===== src/rtl/jtkicker_objdraw_if.sv =====
// Object ROM fetch handshake between the object drawer and the SDRAM arbiter.
// The drawer holds rom_addr stable while rom_cs is high until rom_ok arrives.
interface jtkicker_objdraw_if;
    logic [12:0] rom_addr;
    logic        rom_cs;
    logic [31:0] rom_data;
    logic        rom_ok;

    modport master (output rom_addr, rom_cs, input rom_data, rom_ok);
    modport slave  (input rom_addr, rom_cs, output rom_data, rom_ok);
endinterface


===== src/rtl/jtkicker_objdraw.sv =====
// Object pixel drawer: fetches one 16-pixel sprite row, maps it through the palette PROM
// into a double line buffer and plays the buffer back on the following line.
module jtkicker_objdraw #(
    parameter logic [7:0] HOFFSET = 8'd0
) (
    input  logic                      clk,
    input  logic                      rst,
    input  logic                      pxl_cen,
    input  logic                      LHBL,
    input  logic [8:0]                hdump,
    input  logic                      draw,
    input  logic [7:0]                code,
    input  logic [3:0]                ysub,
    input  logic                      vflip,
    input  logic                      hflip,
    input  logic [3:0]                pal,
    input  logic [8:0]                hpos,
    output logic                      busy,
    jtkicker_objdraw_if.master        rom,
    input  logic [7:0]                prog_addr,
    input  logic [3:0]                prog_data,
    input  logic                      prog_en,
    output logic [3:0]                pxl
);
    typedef enum logic [1:0] {IDLE, FETCH, DRAW} state_t;

    state_t      state;
    logic [7:0]  code_l;
    logic [3:0]  ysub_l;
    logic        vflip_l, hflip_l;
    logic [3:0]  pal_l;
    logic [8:0]  hpos_l;
    logic        half, word_idx;
    logic [2:0]  cnt;
    logic [31:0] data_l;

    logic [3:0]  prom [256];
    logic [3:0]  prom_q;
    logic [3:0]  buf0 [256];
    logic [3:0]  buf1 [256];

    logic        wsel, lhbl_l, swap, play, wr_v, wr_en;
    logic [8:0]  wr_x;
    logic [4:0]  nib_lsb;
    logic [3:0]  nib;
    logic [7:0]  rd_a;
    logic        unused_hdump;

    assign unused_hdump = hdump[8];
    assign swap    = lhbl_l & ~LHBL;
    assign play    = pxl_cen & LHBL & ~rst;
    assign rd_a    = hdump[7:0] + HOFFSET;
    // pixel 0 sits in the top nibble, so the unflipped shift is 4*(7-cnt)
    assign nib_lsb = hflip_l ? {cnt, 2'b00} : {~cnt, 2'b00};
    assign nib     = data_l[nib_lsb +: 4];
    assign wr_en   = wr_v & ~wr_x[8] & (prom_q != 4'd0) & ~(swap & busy) & ~rst;

    always_ff @(posedge clk) begin
        if (prog_en) prom[prog_addr] <= prog_data;
        prom_q <= prom[{pal_l, nib}];
    end

    always_ff @(posedge clk) begin
        if (rst) begin
            state        <= IDLE;
            busy         <= 1'b0;
            rom.rom_cs   <= 1'b0;
            rom.rom_addr <= 13'd0;
            code_l       <= 8'd0;
            ysub_l       <= 4'd0;
            vflip_l      <= 1'b0;
            hflip_l      <= 1'b0;
            pal_l        <= 4'd0;
            hpos_l       <= 9'd0;
            half         <= 1'b0;
            word_idx     <= 1'b0;
            cnt          <= 3'd0;
            data_l       <= 32'd0;
            wr_v         <= 1'b0;
            wr_x         <= 9'd0;
        end else begin
            wr_v <= 1'b0;
            if (swap) begin
                // line change: abandon whatever sprite is in flight
                state      <= IDLE;
                busy       <= 1'b0;
                rom.rom_cs <= 1'b0;
            end else begin
                case (state)
                    IDLE: if (draw) begin
                        code_l       <= code;
                        ysub_l       <= ysub;
                        vflip_l      <= vflip;
                        hflip_l      <= hflip;
                        pal_l        <= pal;
                        hpos_l       <= hpos;
                        half         <= hflip;
                        word_idx     <= 1'b0;
                        rom.rom_addr <= {code, ysub ^ {4{vflip}}, hflip};
                        busy         <= 1'b1;
                        rom.rom_cs   <= 1'b1;
                        state        <= FETCH;
                    end
                    FETCH: if (rom.rom_ok) begin
                        data_l     <= rom.rom_data;
                        cnt        <= 3'd0;
                        rom.rom_cs <= 1'b0;
                        state      <= DRAW;
                    end
                    DRAW: begin
                        wr_v <= 1'b1;
                        wr_x <= hpos_l + {5'd0, word_idx, cnt};
                        cnt  <= cnt + 3'd1;
                        if (cnt == 3'd7) begin
                            if (!word_idx) begin
                                word_idx     <= 1'b1;
                                half         <= ~half;
                                rom.rom_addr <= {code_l, ysub_l ^ {4{vflip_l}}, ~half};
                                rom.rom_cs   <= 1'b1;
                                state        <= FETCH;
                            end else begin
                                busy  <= 1'b0;
                                state <= IDLE;
                            end
                        end
                    end
                    default: state <= IDLE;
                endcase
            end
        end
    end

    always_ff @(posedge clk) begin
        if (rst) begin
            wsel   <= 1'b0;
            lhbl_l <= 1'b0;
            pxl    <= 4'd0;
        end else begin
            lhbl_l <= LHBL;
            if (swap) wsel <= ~wsel;
            if (!LHBL)        pxl <= 4'd0;
            else if (pxl_cen) pxl <= wsel ? buf0[rd_a] : buf1[rd_a];
        end
    end

    // each bank has one write port: drawing into the write bank, clear-on-read in the other
    always_ff @(posedge clk) begin
        if (wr_en && !wsel)     buf0[wr_x[7:0]] <= prom_q;
        else if (play && wsel)  buf0[rd_a]      <= 4'd0;
        if (wr_en && wsel)      buf1[wr_x[7:0]] <= prom_q;
        else if (play && !wsel) buf1[rd_a]      <= 4'd0;
    end
endmodule


===== src/flat_wrapper.sv =====
// flat-port wrapper written by rule: the top's interface ports become plain ports
module jtkicker_objdraw_flat 
#(
    parameter logic [7:0] HOFFSET = 8'd0
)
  (clk, rst, pxl_cen, LHBL, hdump, draw, code, ysub, vflip, hflip, pal, hpos, busy, prog_addr, prog_data, prog_en, pxl, rom_rom_addr, rom_rom_cs, rom_rom_data, rom_rom_ok);
  jtkicker_objdraw_if rom_i ();
  input  logic clk;
  input  logic rst;
  input  logic pxl_cen;
  input  logic LHBL;
  input  logic [8:0] hdump;
  input  logic draw;
  input  logic [7:0] code;
  input  logic [3:0] ysub;
  input  logic vflip;
  input  logic hflip;
  input  logic [3:0] pal;
  input  logic [8:0] hpos;
  output logic busy;
  input  logic [7:0] prog_addr;
  input  logic [3:0] prog_data;
  input  logic prog_en;
  output logic [3:0] pxl;
  output wire logic [$bits(rom_i.rom_addr)-1:0] rom_rom_addr;
  output wire logic [$bits(rom_i.rom_cs)-1:0] rom_rom_cs;
  input wire logic [$bits(rom_i.rom_data)-1:0] rom_rom_data;
  input wire logic [$bits(rom_i.rom_ok)-1:0] rom_rom_ok;
  assign rom_rom_addr = rom_i.rom_addr;
  assign rom_rom_cs = rom_i.rom_cs;
  assign rom_i.rom_data = rom_rom_data;
  assign rom_i.rom_ok = rom_rom_ok;
  jtkicker_objdraw #(.HOFFSET(HOFFSET)) u_core (.clk(clk), .rst(rst), .pxl_cen(pxl_cen), .LHBL(LHBL), .hdump(hdump), .draw(draw), .code(code), .ysub(ysub), .vflip(vflip), .hflip(hflip), .pal(pal), .hpos(hpos), .busy(busy), .rom(rom_i), .prog_addr(prog_addr), .prog_data(prog_data), .prog_en(prog_en), .pxl(pxl));
endmodule

===== config.mk =====
export PLATFORM = ihp-sg13g2
export DESIGN_NAME = jtkicker_objdraw_flat
export DESIGN_NICKNAME = d
export VERILOG_FILES = /design/src/rtl/jtkicker_objdraw_if.sv /design/src/rtl/jtkicker_objdraw.sv /design/src/flat_wrapper.sv
export SDC_FILE = /design/constraint.sdc
export NUM_CORES = 2
export LEC_CHECK = 0
export ABC_AREA = 0
export BUFFER_PORTS_ARGS = -buffer_cell sg13g2_buf_2
export CORE_ASPECT_RATIO = 0.9
export CORE_UTILIZATION = 45
export DETAILED_ROUTE_END_ITERATION = 8
export PLACE_DENSITY = 0.69
export SLEW_MARGIN = 15
export SYNTH_ARGS = -nofsm -noshare
export SYNTH_HDL_FRONTEND = slang
export SYNTH_SLANG_ARGS = --single-unit
export TNS_END_PERCENT = 50

===== constraint.sdc =====
create_clock -name clk -period 1.9 [get_ports clk]
set_input_delay 0.285 -clock clk [delete_from_list [all_inputs] [get_ports clk]]
set_output_delay 0.285 -clock clk [all_outputs]
set_load 0.005 [all_outputs]

Yosys cells after proc, flatten, opt, wreduce, memory -nomap -nowiden
Memory sizes are Yosys's and may differ from the RTL's. A register that Yosys moved wholly into a read port is not among the register bits.
Index checks and enable logic that the tools add are counted.
{"block": "word_totals", "reg_bits": 97, "n_memories": 3, "inputBits": 87, "ramBits": 3072}
{"memory": "u_core.buf0", "words": 256, "width": 4, "rd": 1, "rd_clocked_by_memory_dff": 0, "write_ports": 1, "line_no": "jtkicker_objdraw.sv:39", "rtl": "logic [3:0] buf0 [256];"}
{"memory": "u_core.buf1", "words": 256, "width": 4, "rd": 1, "rd_clocked_by_memory_dff": 0, "write_ports": 1, "line_no": "jtkicker_objdraw.sv:40", "rtl": "logic [3:0] buf1 [256];"}
{"memory": "u_core.prom", "words": 256, "width": 4, "rd": 1, "rd_clocked_by_memory_dff": 1, "write_ports": 1, "line_no": "jtkicker_objdraw.sv:37", "rtl": "logic [3:0] prom [256];"}
{"block": "op_classes", "n_eq_ne": 8, "muxes": 47, "n_shift": 1, "bitwise_logic": 18, "reduce_logical": 23, "addsub": 2}
{"cell": "13-bit 2-to-1 mux", "count": 3}
{"cell": "32-bit by 6-bit variable part select with 4-bit output", "count": 1}
{"cell": "1-bit 2-to-1 mux", "count": 27}
{"cell": "13-bit case mux with 2 select lines", "count": 1}
{"cell": "8-bit 2-to-1 mux", "count": 2}
{"cell": "4-bit 2-to-1 mux", "count": 3}
{"cell": "3-bit AND reduction", "count": 4}
{"cell": "5-bit AND reduction", "count": 2}
{"cell": "9-bit by 4-bit adder with 9-bit output", "count": 1}
{"cell": "1-bit bitwise AND", "count": 8}
{"cell": "4-bit AND reduction", "count": 2}
{"cell": "4-bit OR reduction", "count": 2}
{"cell": "4-bit XOR", "count": 2}
{"cell": "1-bit inverter", "count": 7}
{"cell": "2-bit 2-to-1 mux", "count": 3}
{"cell": "2-bit inequality test, second input constant", "count": 3}
{"cell": "1-bit case mux with 2 select lines", "count": 3}
{"cell": "2-bit case mux with 3 select lines", "count": 1}
{"cell": "3-bit case mux with 2 select lines", "count": 1}
{"cell": "5-bit 2-to-1 mux", "count": 1}
{"cell": "1-bit logical AND", "count": 4}
{"cell": "2-bit by 1-bit inequality test with 1-bit output, second input constant", "count": 2}
{"cell": "2-bit nonzero test", "count": 2}
{"cell": "4-bit nonzero test", "count": 1}
{"cell": "12 further kinds", "count": 13}

Logic depth before layout (Yosys ltp)
{"block": "depth", "ltp_word": 11, "depth_mapped": 17, "mapped_depth_nobuf": 11}

Worst setup path after synthesis
OpenSTA, ideal clock, no wires.
{"block": "synth_path", "path_type": "in2reg", "startpoint": "in hdump[2]", "endpoint": "reg u_core.pxl[0]", "stages": 11, "slack_ns": -0.133, "arrival_time_ns": 1.904, "path_buffers": 5, "t_required_ns": 1.771, "setup_ns": 0.129, "path_cell_list": "buf_2 > buf_2 > buf_4 > buf_4 > buf_4 > mux4_1 > mux4_1 > mux4_1 > mux4_1 > a21oi_1 > a21oi_1"}
{"block": "synth_via", "elab_chain_cells": 2}
{"element": "start: declaration", "line_no": "flat_wrapper.sv:12", "rtl": "input logic [8:0] hdump;"}
{"element": "memory read 256 x 4 bit (on tied branches)"}
{"element": "4-bit 2-to-1 mux (*)", "line_no": "jtkicker_objdraw.sv:142", "rtl": "else if (pxl_cen) pxl <= wsel ? buf0[rd_a] : buf1[rd_a];"}
{"element": "end signal: assignment", "line_no": "jtkicker_objdraw.sv:142"}
{"element": "end: declaration", "line_no": "jtkicker_objdraw.sv:23", "rtl": "output logic [3:0] pxl"}
Mark *: on every way between the ends. The rest lies on a longest branch, timed or not.
A chain may end at the register's enable or synchronous reset.

Worst setup path after layout
{"block": "layout_path", "startpoint": "reg u_core.cnt[0]", "endpoint": "reg u_core.prom_q[2], read port of u_core.prom"}
{"block": "layout_via", "elab_chain_cells": 3}
{"element": "start: declaration", "line_no": "jtkicker_objdraw.sv:34", "rtl": "logic [2:0] cnt;"}
{"element": "start signal: assignment", "line_no": "jtkicker_objdraw.sv:113", "rtl": "cnt <= cnt + 3'd1;"}
{"element": "3-bit inverter", "line_no": "jtkicker_objdraw.sv:54", "rtl": "assign nib_lsb = hflip_l ? {cnt, 2'b00} : {~cnt, 2'b00};"}
{"element": "5-bit 2-to-1 mux (*)", "line_no": "jtkicker_objdraw.sv:54"}
{"element": "32-bit by 6-bit variable part select with 4-bit output (*)", "line_no": "jtkicker_objdraw.sv:55", "rtl": "assign nib = data_l[nib_lsb +: 4];"}
{"element": "end: declaration", "line_no": "jtkicker_objdraw.sv:38", "rtl": "logic [3:0] prom_q;"}
Marked as above.

==> impl_metrics.py <==
metrics = {
    "clock_tree": {
        "cts_tree": "done",
        "clk_latency_ps": 520,
        "cts-htree-levels": 6,
        "cts-root-buf": "buf_16",
        "clockBufferDepth": 4,
        "cts_sinks": 3172,
        "clk_pin_slew_ps": 30,
        "cts_inserted_buffers": 466,
    },
    "sta": {
        "hold_viol": 0,
        "worst_clock_skew_ps": 27.53,
        "timing.final.ws_setup_ps": -591.2,
        "min_period_over_period_pct": 131.1,
        "rsz0062_at_grt": "true",
        "max_freq_mhz": 401.4,
        "setup_violations": 1446,
        "tightest_slew_ps": 463.3,
        "finalCriticalPeriod_ps": 2491,
        "relSlewSlack_pct": 81.52,
        "drv_slew": 0,
        "drv_fanout": 4,
    },
    "yosys": {
        "ys_ff_latch": 3172,
        "yosysSeqAreaShare_pct": 56.46,
        "synthTopCellsByCount": "mux2_1, dfrbpq_1, nor2_1",
        "syn_area_per_cell_sq_um": 26.25,
        "ys_types": 38,
        "ys_top_cells_by_area": "dfrbpq_1, mux2_1, mux4_1, nor2_1, buf_1",
        "yosysMostFrequentCell": "mux2_1",
        "synth_area_leader_cell": "dfrbpq_1",
        "yosysWarningCount": 1,
        "synth_top_area_share_pct": 56.46,
        "synthCells": 10485,
        "synthFlopType": "dfrbpq_1",
        "syn-cell-area_sq_um": 275200,
    },
    "detailed_routing": {
        "dr.pass1.iters": 5,
        "vias": 94615,
        "drt-initial-drc-count": 4142,
        "routed_wl_um": 583000,
        "post_drt_wl_per_cell_um": 36.42,
        "avgViaCountPerCell": 5.910,
        "ant_nets": 0,
        "drc": 0,
    },
    "placement": {
        "gp_congestion": 0.4912,
        "io_buffers": 104,
        "hpwl_um": 448400,
        "dpl_cell_area_sq_um": 323600,
    },
    "grt": {
        "grt_pass1_vias": 103761,
        "grt_overflow_total": 0,
        "grt_start_max_net_pins": 17,
        "grt_usage_pct": 10.86,
        "antenna_found_initial": 2,
        "grt_pass1_wl_um": 843600,
    },
    "die": {
        "start_util_pct": 45.33,
        "nWellTaps": 0,
        "core_area_sq_um": 607100,
        "ioPinCount": 106,
        "fp-row-count": 195,
        "die-area_sq_um": 667700,
        "die_h_um": 776.9,
        "die_x_um": 859.4,
    },
    "setup_path": {
        "reg2reg_from": "u_core.cnt[0]$_SDFFE_PP0P_",
        "cp_max_fo": 8,
        "r2r_cells": 17,
        "crit_path_start_kind": "register",
        "worstReg2RegEnd": "u_core.prom_q[2]$_DFF_P_",
        "critPathRequiredTime_ps": 2290,
        "path_class": "register to register",
        "cp_data_arrival_time_ps": 2880,
        "reg2reg_setup_slack_ps": -590,
        "end_kind": "register",
    },
    "hold_path": {
        "hold_end": "u_core.prom[143][0]$_DFFE_PP_",
        "hold_start": "prog_data[0]",
        "min_path_type": "primary input to register",
        "whs_path_depth": 3,
    },
    "cells_and_area": {
        "fin_util_pct": 57.82,
        "area_delta_synth_final_pct": 27.56,
        "fin_nets": 16044,
        "finish.instance_area_sq_um": 351100,
        "fillCellCount": 29029,
        "layout-drive-gt1-share_pct": 17.65,
    },
    "power_and_ir_drop": {
        "power_density_nw_per_um2": 475.4,
        "p_leak_uw": 18.78,
        "max-vdd-ir-drop_uv": 19720,
    },
    "status": {
        "violations": "max-fanout violations, negative setup slack",
        "status": "complete, but fails checks",
    },
    "run": {
        "drv_cap": 0,
    },
}
-- metal layers --
metal / vias to the layer above / routed length (um) / track usage (%)
Metal5: - / 934 / 0.03108
Metal4: 50 / 10660 / 0.1005
Metal3: 1352 / 275500 / 18.95
Metal2: 43885 / 295900 / 24.78
Metal1: 49328 / - / -
-- critical path, stage by stage (launching register included) --
cell	delay, ps
dfrbpq_2	230
buf_8	110
buf_8	70
nor2b_2	70
buf_1	90
a21o_1	150
a21oi_1	90
o21ai_1	100
buf_2	110
nand2_2	110
buf_8	130
buf_8	110
buf_1	110
mux4_1	240
a221oi_1	320
buf_2	160
a21o_1	100
a221oi_1	60
-- kinds of logic (layout without fill, tap and decap cells) --
family                 after synthesis  in the layout  share of synthesized area, %
flip-flops                        3172           3172                         56.46
XOR/XNOR                            22             22                        0.1160
multiplexers                      4139           4139                         33.16
AND/OR/NAND/NOR                   1782           1782                         5.146
buffers and inverters             1030           3381                         3.921
AO/OA/AOI/OAI                      339            339                         1.195
other                                1           3173                      0.002637
-- placed cells by master (no fill, tap or decap), types with 18 or more instances in the layout --
master / n
and2_1: 30
nand4_1: 35
buf_8: 477
a22oi_1: 28
mux4_1: 810
inv_1: 27
dlygate4sd3_1: 80
mux2_1: 3327
tiehi: 3172
nor2b_1: 67
a21oi_1: 131
nand2_1: 394
nand3_1: 97
buf_2: 815
buf_1: 974
a221oi_1: 23
buf_4: 357
dfrbpq_1: 3162
nor2_2: 444
or2_1: 18
buf_16: 648
nor2_1: 442
o21ai_1: 135
nor3_1: 42
nand2b_1: 109
nor4_1: 21
-- state kept, by name, summed over array words and instances, names as in the netlist, 3 cells and up --
name and count:
u_core.rom.rom_addr 13, u_core.cnt 3, u_core.wr_x 9, u_core.code_l 8
u_core.pal_l 4, u_core.data_l 32, u_core.hpos_l 9, u_core.prom_q 4
u_core.ysub_l 4, u_core.prom 1024, u_core.buf1 1024, u_core.pxl 4
u_core.buf0 1024
-- how the worst max path moves through the flow --
| stage | start | endpoint | slack, ps | cells after the start |
|---|---|---|---|---|
| 2_1_floorplan | u_core.hflip_l$_SDFFE_PP0P_ | u_core.prom_q[0]$_DFF_P_ | -80 | 15 |
| 3_3_place_gp | u_core.cnt[0]$_SDFFE_PP0P_ | u_core.prom_q[1]$_DFF_P_ | -1020 | 17 |
| 3_5_place_dp | hdump[2] | u_core.pxl[1]$_SDFFE_PP0P_ | -1040 | 16 |
| 4_1_cts | u_core.cnt[0]$_SDFFE_PP0P_ | u_core.prom_q[2]$_DFF_P_ | -590 | 16 |
| 5_1_grt | u_core.cnt[0]$_SDFFE_PP0P_ | u_core.prom_q[1]$_DFF_P_ | -740 | 17 |
| 6_report | u_core.cnt[0]$_SDFFE_PP0P_ | u_core.prom_q[2]$_DFF_P_ | -590 | 17 |
-- cell type report --
type	instances	area [sq um]	area share, %
flip-flops and latches	3172	155400	44.27
inverters	29	165.1	0.04703
clock inverters	1	10.89	0.003101
tie cells	3172	23020	6.557
diodes	1	5.443	0.001550
multi-input cells	6282	110900	31.58
clock buffers	517	23450	6.680
repair buffers	2834	38140	10.87
-- per-stage QoR --
stage	power [uW]	hold slack (ps)	worst slack (ps)	instances	TNS (ps)
after floorplan	101200	274.3	-81.13	13656	-162.9
after global placement	107000	290.9	-1022	15527	-662060
after detailed placement	107100	293.9	-1037	15534	-671140
after CTS	166700	63.58	-591.1	16062	-214250
after global routing	170300	16.15	-736.1	16007	-373070
final	166900	249.3	-591.2	16008	-68830
-- report_power, final --
| group | total (uW) | internal [uW] | switching, uW |
|---|---|---|---|
| clock | 60100 | 39400 | 20600 |
| sequential | 92900 | 92300 | 551 |
| combinational | 14000 | 7220 | 6740 |
-- timing repair --
item	4_1_cts	5_1_grt
hold endpoints to repair	90	0
setup endpoints to repair	2049	2057
cloned	0	0
setup buffers	55	63
hold buffers	80	0
gates resized for setup	503	327
pin swaps	275	227
(Power assumes the default switching activity.)
